===== src/rtl/abro_channel_scheduler.sv =====
// Multi-channel ABRO event scheduler: per-channel A/B/R tracking with a shared,
// round-robin arbitrated 1-entry completion output (valid/ready).
//
// state  | meaning
// IDLE   | waiting for A and B
// GOT_A  | A seen, waiting for B
// GOT_B  | B seen, waiting for A
// DONE   | both seen, waiting to be loaded into the output stage
module abro_channel_scheduler #(
  parameter int N_CH = 4,
  localparam int CW = (N_CH > 1) ? $clog2(N_CH) : 1
) (
  input  logic              clk,
  input  logic              reset,
  input  logic [N_CH-1:0]   a_in,
  input  logic [N_CH-1:0]   b_in,
  input  logic [N_CH-1:0]   r_in,
  output logic              out_valid,
  output logic [CW-1:0]     out_ch,
  input  logic              out_ready,
  output logic [N_CH-1:0]   pending,
  output logic [2*N_CH-1:0] ch_state
);

  typedef enum logic [1:0] {
    IDLE  = 2'b00,
    GOT_A = 2'b01,
    GOT_B = 2'b10,
    DONE  = 2'b11
  } ch_st_t;

  ch_st_t          st [N_CH];
  logic [CW-1:0]   rr_ptr;
  logic [N_CH-1:0] done_vec;
  logic [CW-1:0]   winner;
  logic            found;
  logic            load;

  // A channel being restarted this cycle is not eligible for the grant.
  always_comb begin
    done_vec = '0;
    for (int i = 0; i < N_CH; i++) begin
      done_vec[i] = (st[i] == DONE) && !r_in[i];
    end
  end

  always_comb begin
    winner = '0;
    found  = 1'b0;
    for (int k = 1; k <= N_CH; k++) begin
      if (!found && done_vec[(int'(rr_ptr) + k) % N_CH]) begin
        found  = 1'b1;
        winner = CW'((int'(rr_ptr) + k) % N_CH);
      end
    end
  end

  assign load = found && (!out_valid || out_ready);

  always_ff @(posedge clk or negedge reset) begin
    if (!reset) begin
      for (int i = 0; i < N_CH; i++) st[i] <= IDLE;
      rr_ptr    <= CW'(N_CH - 1);
      out_valid <= 1'b0;
      out_ch    <= '0;
    end else begin
      for (int i = 0; i < N_CH; i++) begin
        if (r_in[i]) begin
          st[i] <= IDLE;
        end else begin
          case (st[i])
            IDLE: begin
              if (a_in[i] && b_in[i]) st[i] <= DONE;
              else if (a_in[i])       st[i] <= GOT_A;
              else if (b_in[i])       st[i] <= GOT_B;
            end
            GOT_A:   if (b_in[i]) st[i] <= DONE;
            GOT_B:   if (a_in[i]) st[i] <= DONE;
            DONE:    if (load && (int'(winner) == i)) st[i] <= IDLE;
            default: st[i] <= IDLE;
          endcase
        end
      end

      if (load) begin
        out_valid <= 1'b1;
        out_ch    <= winner;
        rr_ptr    <= winner;
      end else if (out_valid && out_ready) begin
        out_valid <= 1'b0;
      end
    end
  end

  for (genvar g = 0; g < N_CH; g++) begin : g_out
    assign ch_state[2*g +: 2] = st[g];
    assign pending[g]         = (st[g] == DONE);
  end

endmodule

===== config.mk =====
export PLATFORM = ihp-sg13g2
export DESIGN_NAME = abro_channel_scheduler
export DESIGN_NICKNAME = d
export VERILOG_FILES = /design/src/rtl/abro_channel_scheduler.sv
export SDC_FILE = /design/constraint.sdc
export NUM_CORES = 1
export LEC_CHECK = 0
export ABC_AREA = 1
export ABC_CLOCK_PERIOD_IN_PS = 1400
export BUFFER_PORTS_ARGS = -buffer_cell sg13g2_buf_2
export CORE_UTILIZATION = 37
export DETAILED_ROUTE_END_ITERATION = 16
export PLACE_DENSITY = 0.66
export SLEW_MARGIN = 20
export SYNTH_ARGS = -nofsm -noshare
export SYNTH_HDL_FRONTEND = slang
export SYNTH_SLANG_ARGS = --single-unit

===== constraint.sdc =====
create_clock -name clk -period 1.4 [get_ports clk]
set_input_delay 0.42 -clock clk [delete_from_list [all_inputs] [get_ports clk]]
set_output_delay 0.42 -clock clk [all_outputs]
set_load 0.02 [all_outputs]

==> reports/results.tsv, run 1 <==
metric	value	unit
status	finished, violations left	
violations	setup timing	
dieWidth	110	um
drt_pass1_iterations	4	
mostFrequentLayoutCells	nand2_1, nand2_2, buf_2	
io_pins	30	
reg2reg_depth	12	
synth_top_area_cell	dfrbpq_1	
p_leak	176	nW
h-tree-depth	1	
finalSetupTns	-0.176	ns
slew_headroom	90.7	%
syn_to_final_growth	28.0	%
maxClockFrequency	0.689	GHz
n_tap_cell	0	
finalWirelength	4300	um
drv_cap	0	
cts.reportedPaths.clkPinSlew	0.05	ns
grt_pass1_vias	1251	
worstReg2RegStart	ch_state[1]	
crit_family	simple AND/OR/NAND/NOR gates	
clk_path_buf_depth	2	
path_depth	14	
cts_made_buffers	3	
drv_slew	0	
synth_top_area_share	31.0	%
syn_area_per_cell	11.4	sq um
cts_num_sinks	13	
critPathMaxStageDelay	0.17	ns
num_antenna_cells	0	
power	0.00250	W
critPathKind	in2reg	
final_common_cell	nand2_1	
place_area	2480	sq um
worstMarginPinSlew	0.233	ns
regToRegEndpoint	ch_state[3]	
via_per_inst	5.25	
dieArea	12000	sq um
drt_iter0_markers	139	
slowest_stage	nor3_1	
hold_class	reg2reg	
crit_top_cell	nand2_2	
reg2reg_slack	-0.01	ns
setup_viol	6	
synth.distinct_cells	19	
path_buf_inv	2	
cts_root_buf	buf_4	
pwr_density_cell	950	nW/um^2
antenna_found_initial	0	
routabilityCongestion	0.479	
yosysSeqAreaShare	31.0	%
start_kind	input pin	
drc	0	
critical_path_arrival	1.52	ns
fin_crit_sh	104	%
syn_inst	180	
required	1.47	ns
finClkSkew	0.00251	ns
fin_nets	254	
layout.cells.non_filler	238	
vias	1249	
dieHeight	110	um
clock_latency	0.18	ns
drive_gt1_share	34.9	%
min_period	1.45	ns
grt_start_max_net_pins	9	
cp_max_fo	3	
drv_fanout	0	
start_util	38.8	%
grt_pass1_wl	6850	um
hold_viol	0	
syn_nets	195	
rsz0062_at_grt	true	
design_area	2630	sq um
vdd_drop_max	7.83	mV
num_rows	19	
overflow	0	
fin_ws	-0.0519	ns
dp_hpwl	3430	um
grt_usage	4.83	%
fillers	351	
worstSetupStartpoint	r_in[0]	
crit_path_end_kind	flop	
synth_area	2060	sq um
cp_cell_sequence	buf_16 -> inv_4 -> nand3_1 -> nand2_2 -> nand3_1 -> nand2_2 -> nor2_1 -> nor3_1 -> nor2_2 -> nand3_1 -> nand2_2 -> nand2_2 -> nand2_2 -> nand2_1	
core	5310	sq um
yosys_warnings	1	
synth.area.top_cells	dfrbpq_1, nand2_1, nand2_2	
tritoncts	done	
synth-seq-cells	13	
routedWlPerCell	18.1	um
crit_end	ch_state[3]	
antenna_left	0	
portBuffers	29	
placed_cells	233	
layout make-up:
class	count	area [sq um]	share of cell area (%)
Clock buffer	3	43.5	1.65
Clock inverter	1	5.44	0.207
Inverter	20	129	4.89
Multi-Input combinational cell	146	1320	50.3
Sequential cell	13	642	24.4
Timing Repair Buffer	55	490	18.6
power breakdown:
part	internal, W	switching [W]	total (W)
clock network	0.0000814	0.0000855	0.000167
registers	0.000761	0.000129	0.000890
logic	0.000579	0.000867	0.00145
total	0.00142	0.00108	0.00250
how the worst min path moves through the flow:
stage          depth (start not counted)  slack (ns)   endpoint       from
6_report                               2        0.29  out_ch[1]  out_ch[1]
5_1_grt                                2        0.33  out_ch[1]  out_ch[1]
4_1_cts                                2        0.30  out_ch[1]  out_ch[1]
3_5_place_dp                           2        0.29  out_ch[1]  out_ch[1]
3_3_place_gp                           2        0.28  out_ch[1]  out_ch[1]
2_1_floorplan                          2        0.33  out_ch[1]  out_ch[1]
synth_stat cells:
cell type   n
nand2_1    43
nand3_1    25
nand2_2    23
nor2_1     19
inv_1      17
dfrbpq_1   13
nor3_1      7
a21oi_1     6
nor2_2      6
nand2b_1    5
nor2b_1     4
o21ai_1     4
inv_2       2
a21o_1      1
buf_8       1
inv_4       1
nand4_1     1
nor2b_2     1
xor2_1      1
through the flow:
step	utilization [%]	hold WS, ns	worst slack [ns]
2_1_floorplan	-	0.327	0.0576
3_3_place_gp	46.7	0.285	-0.178
3_5_place_dp	46.7	0.290	-0.175
4_1_cts	47.6	0.303	0.0163
5_1_grt	49.6	0.335	-0.126
6_report	49.6	0.294	-0.0519
per-layer routing:
layer   part of all wire, %  track usage (%)  routed length (um)  up-vias
Metal4                  2.5                0                 107        2
Metal3                   37             6.83                1600       26
Metal1                    -                -                   -      696
Metal2                   60             13.4                2590      525
Metal5                0.093                0                   4        -
cells by family after synthesis:
family | count (synthesis) | share of synthesized area, %
and+or+nand+nor | 134 | 56.4
buffers and inverters | 21 | 6.88
DFF | 13 | 31.0
AOI/OAI and AO/OA | 11 | 5.03
xor gates and xnor gates | 1 | 0.705
repair_timing:
item,CTS,global route
endpoints found under the setup margin,0,10
hold buffers,0,0
resized for setup,0,21
setup buffers,0,1
flip-flops by register name, summed over array words and instances, names as in the netlist:
name,cells
ch_state,8
out_ch,2
rr_ptr,2
out_valid,1
worst min-delay path: cells and delay by family, from the launching register on:
family	cells	cell delay [ns]
buf+inv	1	0.03
flops	1	0.19
compound gates	1	0.05
(Power assumes the default switching activity.)
==> run 2: changes to the inputs <==
--- a/config.mk
+++ b/config.mk
@@ -6,7 +6,7 @@
 export NUM_CORES = 1
 export LEC_CHECK = 0
 export ABC_AREA = 1
-export ABC_CLOCK_PERIOD_IN_PS = 1400
+export ABC_CLOCK_PERIOD_IN_PS = 1860
 export BUFFER_PORTS_ARGS = -buffer_cell sg13g2_buf_2
 export CORE_UTILIZATION = 37
 export DETAILED_ROUTE_END_ITERATION = 16
==> constraint.sdc (replaced) <==
create_clock -name clk -period 1.86 [get_ports clk]
set_input_delay 0.558 -clock clk [delete_from_list [all_inputs] [get_ports clk]]
set_output_delay 0.558 -clock clk [all_outputs]
set_load 0.01 [all_outputs]
==> run 2 against run 1 <==
  * The run now ends clean
  * Hold slack improved by 0.00099 ns
  * Count of clock-buffer cells in the layout stayed put
  * Power shrank 35%
  * Design area shrank 10%
  * Critical path depth up 2
  * Register-to-register slack improved by 0.41 ns
  * Largest cell class unchanged
  * Clock power down 29%
  * Global-route usage down 0.56 points
  * Clock skew decreased by 0.0012 ns
  * Sequential share of layout area is 2.5 points higher
==> reports/results.tsv, run 2 (synthesized netlist as in run 1, its figures left out) <==
metric	value	unit	change
vias	1125		-9.9%
crit_path_end_kind	flop		
finClkSkew	0.00127	ns	-0.00123 ns
rsz0062_at_grt	false		
worstReg2RegStart	rr_ptr[0]		
wl_metal4	32	um	-70%
drt_pass1_iterations	4		unchanged
cp_max_fo	3		unchanged
worstMarginPinSlew	0.295	ns	+0.0622 ns
largest_reg_flops	8		unchanged
hold_viol	0		unchanged
routabilityCongestion	0.462		-3.5%
top_layer	Metal4		
dieWidth	110	um	unchanged
finalWirelength	3720	um	-13%
drc	0		unchanged
cts_setup_buffers	0		unchanged
worstSetupStartpoint	r_in[3]		
wl_metal3	1470	um	-8.3%
antenna_left	0		unchanged
wl_metal2	2220	um	-14%
status	finished clean		
dieArea	12000	sq um	unchanged
cts_num_sinks	13		unchanged
cts_made_buffers	3		unchanged
critPathMaxStageDelay	0.13	ns	-0.04 ns
num_antenna_cells	0		unchanged
drv_slew	0		unchanged
syn_to_final_growth	15.1	%	
hp-start	out_ch[1]		
slowest_stage	nor2b_2		
tritoncts	done		
io_pins	30		unchanged
drt_iter0_markers	62		-55%
hold_class	reg2reg		
h-tree-depth	1		unchanged
critPathKind	in2reg		
path_buf_inv	2		unchanged
cts.reportedPaths.clkPinSlew	0.05	ns	about the same
worst_hold_slack	0.295	ns	+0.000994 ns
start_kind	input pin		
fin_crit_sh	82.9	%	
min_period	1.54	ns	
maxClockFrequency	0.648	GHz	
design_area	2370	sq um	-10%
dp_hpwl	3180	um	-7.3%
fin_nets	231		-9.1%
vdd_drop_max	12.4	mV	+58%
n_tap_cell	0		unchanged
clock_latency	0.17	ns	about the same
antenna_found_initial	0		unchanged
cts_root_buf	buf_4		
placed_cells	211		-9.4%
clk_path_buf_depth	2		unchanged
grt_usage	4.27	%	-0.56 points
drive_gt1_share	30.2	%	-4.6 points
layout.cells.non_filler	215		-9.7%
dieHeight	110	um	unchanged
setup_viol	0		-6
drv_cap	0		unchanged
pre_cts_slack	0.139	ns	+0.314 ns
final_common_cell	nand2_1		
grt_pass1_wl	6130	um	-11%
portBuffers	29		unchanged
finalSetupTns	0	ns	+0.176 ns
mostFrequentLayoutCells	nand2_1, buf_2, nand3_1		
grt_start_max_net_pins	9		unchanged
start_util	38.8	%	unchanged
drv_fanout	0		unchanged
cp_cell_sequence	buf_2 -> inv_2 -> nor2b_2 -> nand2_2 -> nand2_2 -> nand2_1 -> nand2_2 -> nand2_2 -> nand2_1 -> nor2b_1 -> nor2_2 -> nand3_1 -> nand2_2 -> nand2_2 -> nand2_1 -> nand2_1		
crit_family	simple AND/OR/NAND/NOR gates		
crit_top_cell	nand2_2		
p_leak	193	nW	+9.7%
pwr_density_cell	689	nW/um^2	-27%
routedWlPerCell	17.3	um	-4.2%
core	5310	sq um	unchanged
grt_pass1_vias	1157		-7.5%
fillers	343		-2.3%
fin_ws	0.318	ns	+0.370 ns
cts_hold_buf	0		unchanged
place_area	2320	sq um	-6.5%
critical_path_arrival	1.60	ns	+0.08 ns
cts_resized	0		unchanged
overflow	0		unchanged
slew_headroom	88.2	%	-2.5 points
via_per_inst	5.23		-0.29%
required	1.92	ns	+0.45 ns
num_rows	19		unchanged
==> run 2: cell count changes in the layout (fill, tap and decap cells not counted), sizes merged <==
cell  previous run  this run
buf             58        35
==> run 2: path summary, 6_finish.rpt <==
check	endpoint	slack (ns)	cells past startpoint
setup / recovery	ch_state[6]	0.32	16
hold / removal	out_ch[1]	0.29	2
setup reg to reg	ch_state[6]	0.40	12
hold reg to reg	out_ch[1]	0.29	2
max in group asynchronous	out_ch[1]	0.94	2
min in group asynchronous	rr_ptr[0]	0.61	1
==> run 2: metrics by stage <==
stage / utilization [%] / total power [W]
after floorplan: - / 0.00128
after global placement: 43.7 / 0.00153
after detailed placement: 43.7 / 0.00152
after CTS: 44.6 / 0.00164
after global routing: 44.6 / 0.00178
final: 44.6 / 0.00163
==> run 2: layer usage <==
layer	vias to the layer above	track usage (%)
Metal3	12	6.27
Metal4	0	0
Metal1	650	-
Metal2	463	11.5
Metal5	-	0
==> run 2: final cells by class <==
| class | count | area [sq um] | share of cell area, % |
|---|---|---|---|
| clock buffer | 3 | 43.5 | 1.84 |
| clock inverter | 1 | 5.44 | 0.230 |
| timing repair buffer | 32 | 285 | 12.0 |
| sequential | 13 | 637 | 26.9 |
| inverter | 20 | 118 | 4.98 |
| multi-input combinational | 146 | 1280 | 54.0 |
==> run 2: report_power, final <==
part	total [W]	internal (W)	switching, W
logic	0.000828	0.000335	0.000493
registers	0.000684	0.000568	0.000116
clock network	0.000119	0.0000611	0.0000582
total	0.00163	0.000964	0.000668
==> run 2: worst reg2reg max path: stages (launching register included) <==
cell and delay [ns]:
dfrbpq_1 0.27, inv_2 0.10, buf_1 0.12, nand2_1 0.06, nand2_2 0.07, nor2_2 0.11
nand4_1 0.14, nand3_1 0.12, nand3_1 0.14, nand2_2 0.07, nand2_2 0.05, nand2_1 0.04
nand2_1 0.05
==> run 3: changes to the inputs <==
--- a/config.mk
+++ b/config.mk
@@ -6,7 +6,7 @@
 export NUM_CORES = 1
 export LEC_CHECK = 0
 export ABC_AREA = 1
-export ABC_CLOCK_PERIOD_IN_PS = 1860
+export ABC_CLOCK_PERIOD_IN_PS = 1500
 export BUFFER_PORTS_ARGS = -buffer_cell sg13g2_buf_2
 export CORE_UTILIZATION = 37
 export DETAILED_ROUTE_END_ITERATION = 16
==> constraint.sdc (replaced) <==
create_clock -name clk -period 1.5 [get_ports clk]
set_input_delay 0.45 -clock clk [delete_from_list [all_inputs] [get_ports clk]]
set_output_delay 0.45 -clock clk [all_outputs]
set_load 0.01 [all_outputs]
==> run 3 against run 2 <==
  * Register-to-register slack got worse by 0.30 ns
  * Highest routed layer is now Metal5
  * Die area unchanged
  * Utilization rose by 5.4 points
  * Count of clock-buffer cells in the layout stayed put
  * Power is 36% higher
  * Clock skew hardly changed
  * Sequential power grew 25%
  * Sequential share of layout area decreased by 2.8 points
==> reports/results.tsv, run 3 (synthesized netlist as in run 1, its figures left out) <==
metric	value	unit	change
grt_pass1_vias	1186		+2.5%
regArea	639	sq um	+0.28%
wl_metal3	1500	um	+2.1%
hold_class	reg2reg		
postLayoutCoreUtil	50.0	%	+5.4 points
n_tap_cell	0		unchanged
rsz0062_at_grt	true		
finalSetupTns	0	ns	unchanged
fillers	341		-0.58%
clk_path_buf_depth	2		unchanged
drv_fanout	0		unchanged
min_period	1.46	ns	
drt_iter0_markers	95		+53%
drt_pass1_iterations	4		unchanged
antenna_found_initial	0		unchanged
clock_latency	0.17	ns	about the same
start_util	38.8	%	unchanged
combPwrFrac	54.9	%	+4.1 points
seqPwrFrac	38.6	%	-3.3 points
fin_crit_sh	97.3	%	
cts_made_buffers	3		unchanged
grt_pass1_wl	6460	um	+5.4%
fin_nets	254		+10%
sw_frac_of_total	40.9	%	about the same
maxClockFrequency	0.685	GHz	
drive_gt1_share	35.7	%	+5.5 points
vias	1232		+9.5%
pwr_density_cell	837	nW/um^2	+21%
crit_path_end_kind	flop		
tritoncts	done		
power.internal	0.00131	W	+36%
setup_viol	0		unchanged
worstMarginPinSlew	0.219	ns	-0.0767 ns
antenna_left	0		unchanged
num_antenna_cells	0		unchanged
required	1.55	ns	-0.37 ns
dieWidth	110	um	unchanged
cts_root_buf	buf_4		
multiInputGateArea	1340	sq um	+4.5%
num_rows	19		unchanged
critical_path_arrival	1.51	ns	-0.09 ns
mostFrequentLayoutCells	nand2_2, nand2_1, buf_2		
pwr-share-clk	6.5	%	-0.8 points
cts_num_sinks	13		unchanged
largest_reg_flops	8		unchanged
p_sw	0.000910	W	+36%
grt_usage	4.51	%	+0.24 points
final_common_cell	nand2_2		
start_kind	input pin		
syn_to_final_growth	29.0	%	
drc	0		unchanged
finClkSkew	0.00163	ns	+0.000355 ns
via_per_inst	5.18		-1.1%
drv_cap	0		unchanged
slew_headroom	91.3	%	+3.1 points
dieArea	12000	sq um	unchanged
cp_max_fo	4		+1
io_pins	30		unchanged
drv_slew	0		unchanged
grt_start_max_net_pins	9		unchanged
wl_metal2	2470	um	+11%
core	5310	sq um	unchanged
h-tree-depth	1		unchanged
pre_cts_slack	-0.104	ns	-0.243 ns
cts.reportedPaths.clkPinSlew	0.05	ns	about the same
dp_hpwl	3260	um	+2.6%
vdd_drop_max	6.58	mV	-47%
portBuffers	29		unchanged
critPathKind	in2reg		
status	finished clean		
power	0.00222	W	+36%
dieHeight	110	um	unchanged
routedWlPerCell	17.2	um	-0.85%
routabilityCongestion	0.500		+8.2%
overflow	0		unchanged
fin_ws	0.0408	ns	-0.277 ns
wl_metal4	95	um	+200%
finalWirelength	4080	um	+9.8%
p_leak	178	nW	-8.1%
hold_viol	0		unchanged
[run 3: cell count changes in the layout (fill, tap and decap cells not counted), moves of 2 or more]
cell / before / now
buf_1: 3 / 25
nand2_2: 23 / 38
inv_1: 18 / 16
nand2_1: 43 / 28
[run 3: power groups by stage]
| stage | Combinational [W] | Sequential (W) | Clock, W |
|---|---|---|---|
| detailed placement | 0.00113 | 0.000858 | 0 |
| global placement | 0.00113 | 0.000862 | 0 |
| global route | 0.00137 | 0.000884 | 0.000164 |
| floorplan | 0.000742 | 0.000848 | 0 |
| finish | 0.00122 | 0.000858 | 0.000145 |
| CTS | 0.00114 | 0.000852 | 0.000150 |
[run 3: through the flow]
stage	std cells	hold WS (ns)	instance area (sq um)
after global placement	230	0.283	2460
after CTS	234	0.301	2510
after floorplan	180	0.293	2060
after global routing	238	0.322	2650
after detailed placement	230	0.287	2460
final	238	0.295	2650
[run 3: worst max-delay path: stages]
cell and delay [ns]:
buf_2 0.07, inv_2 0.03, nand3_1 0.13, nand2_2 0.07, nand2_2 0.06, nand2_2 0.04
nand2_2 0.09, nand2_2 0.04, nand3_1 0.07, nor2b_1 0.10, nand3_1 0.13, nand2_2 0.08
nand3_1 0.11, nand2_2 0.06
[run 3: cell type report]
class / count / area share, %
clock buffers: 3 / 1.64
repair buffers: 55 / 19.0
flip-flops and latches: 13 / 24.1
inverters: 20 / 4.72
multi-input cells: 146 / 50.4
clock inverters: 1 / 0.205
[run 3: final timing paths]
check                              endpoint  cells after the start  slack (ns)        start
worst max-delay path            ch_state[3]                     14        0.04      r_in[1]
worst min-delay path              out_ch[1]                      2        0.30    out_ch[1]
worst max register to register  ch_state[3]                     12        0.10  ch_state[3]
worst min register to register    out_ch[1]                      2        0.30    out_ch[1]
max in group asynchronous         rr_ptr[1]                      2        0.71        reset
min in group asynchronous       ch_state[5]                      1        0.50        reset
[run 3: layer usage]
layer	GRT usage, %	share of wire, %
Metal2	12.3	60
Metal4	0.161	2.3
Metal3	6.39	37
Metal5	0	0.59
[run 3: timing repair]
item	in CTS	in global routing
setup buffers	0	4
gates resized for setup	0	23
setup endpoints to repair	0	8
hold buffers	0	0
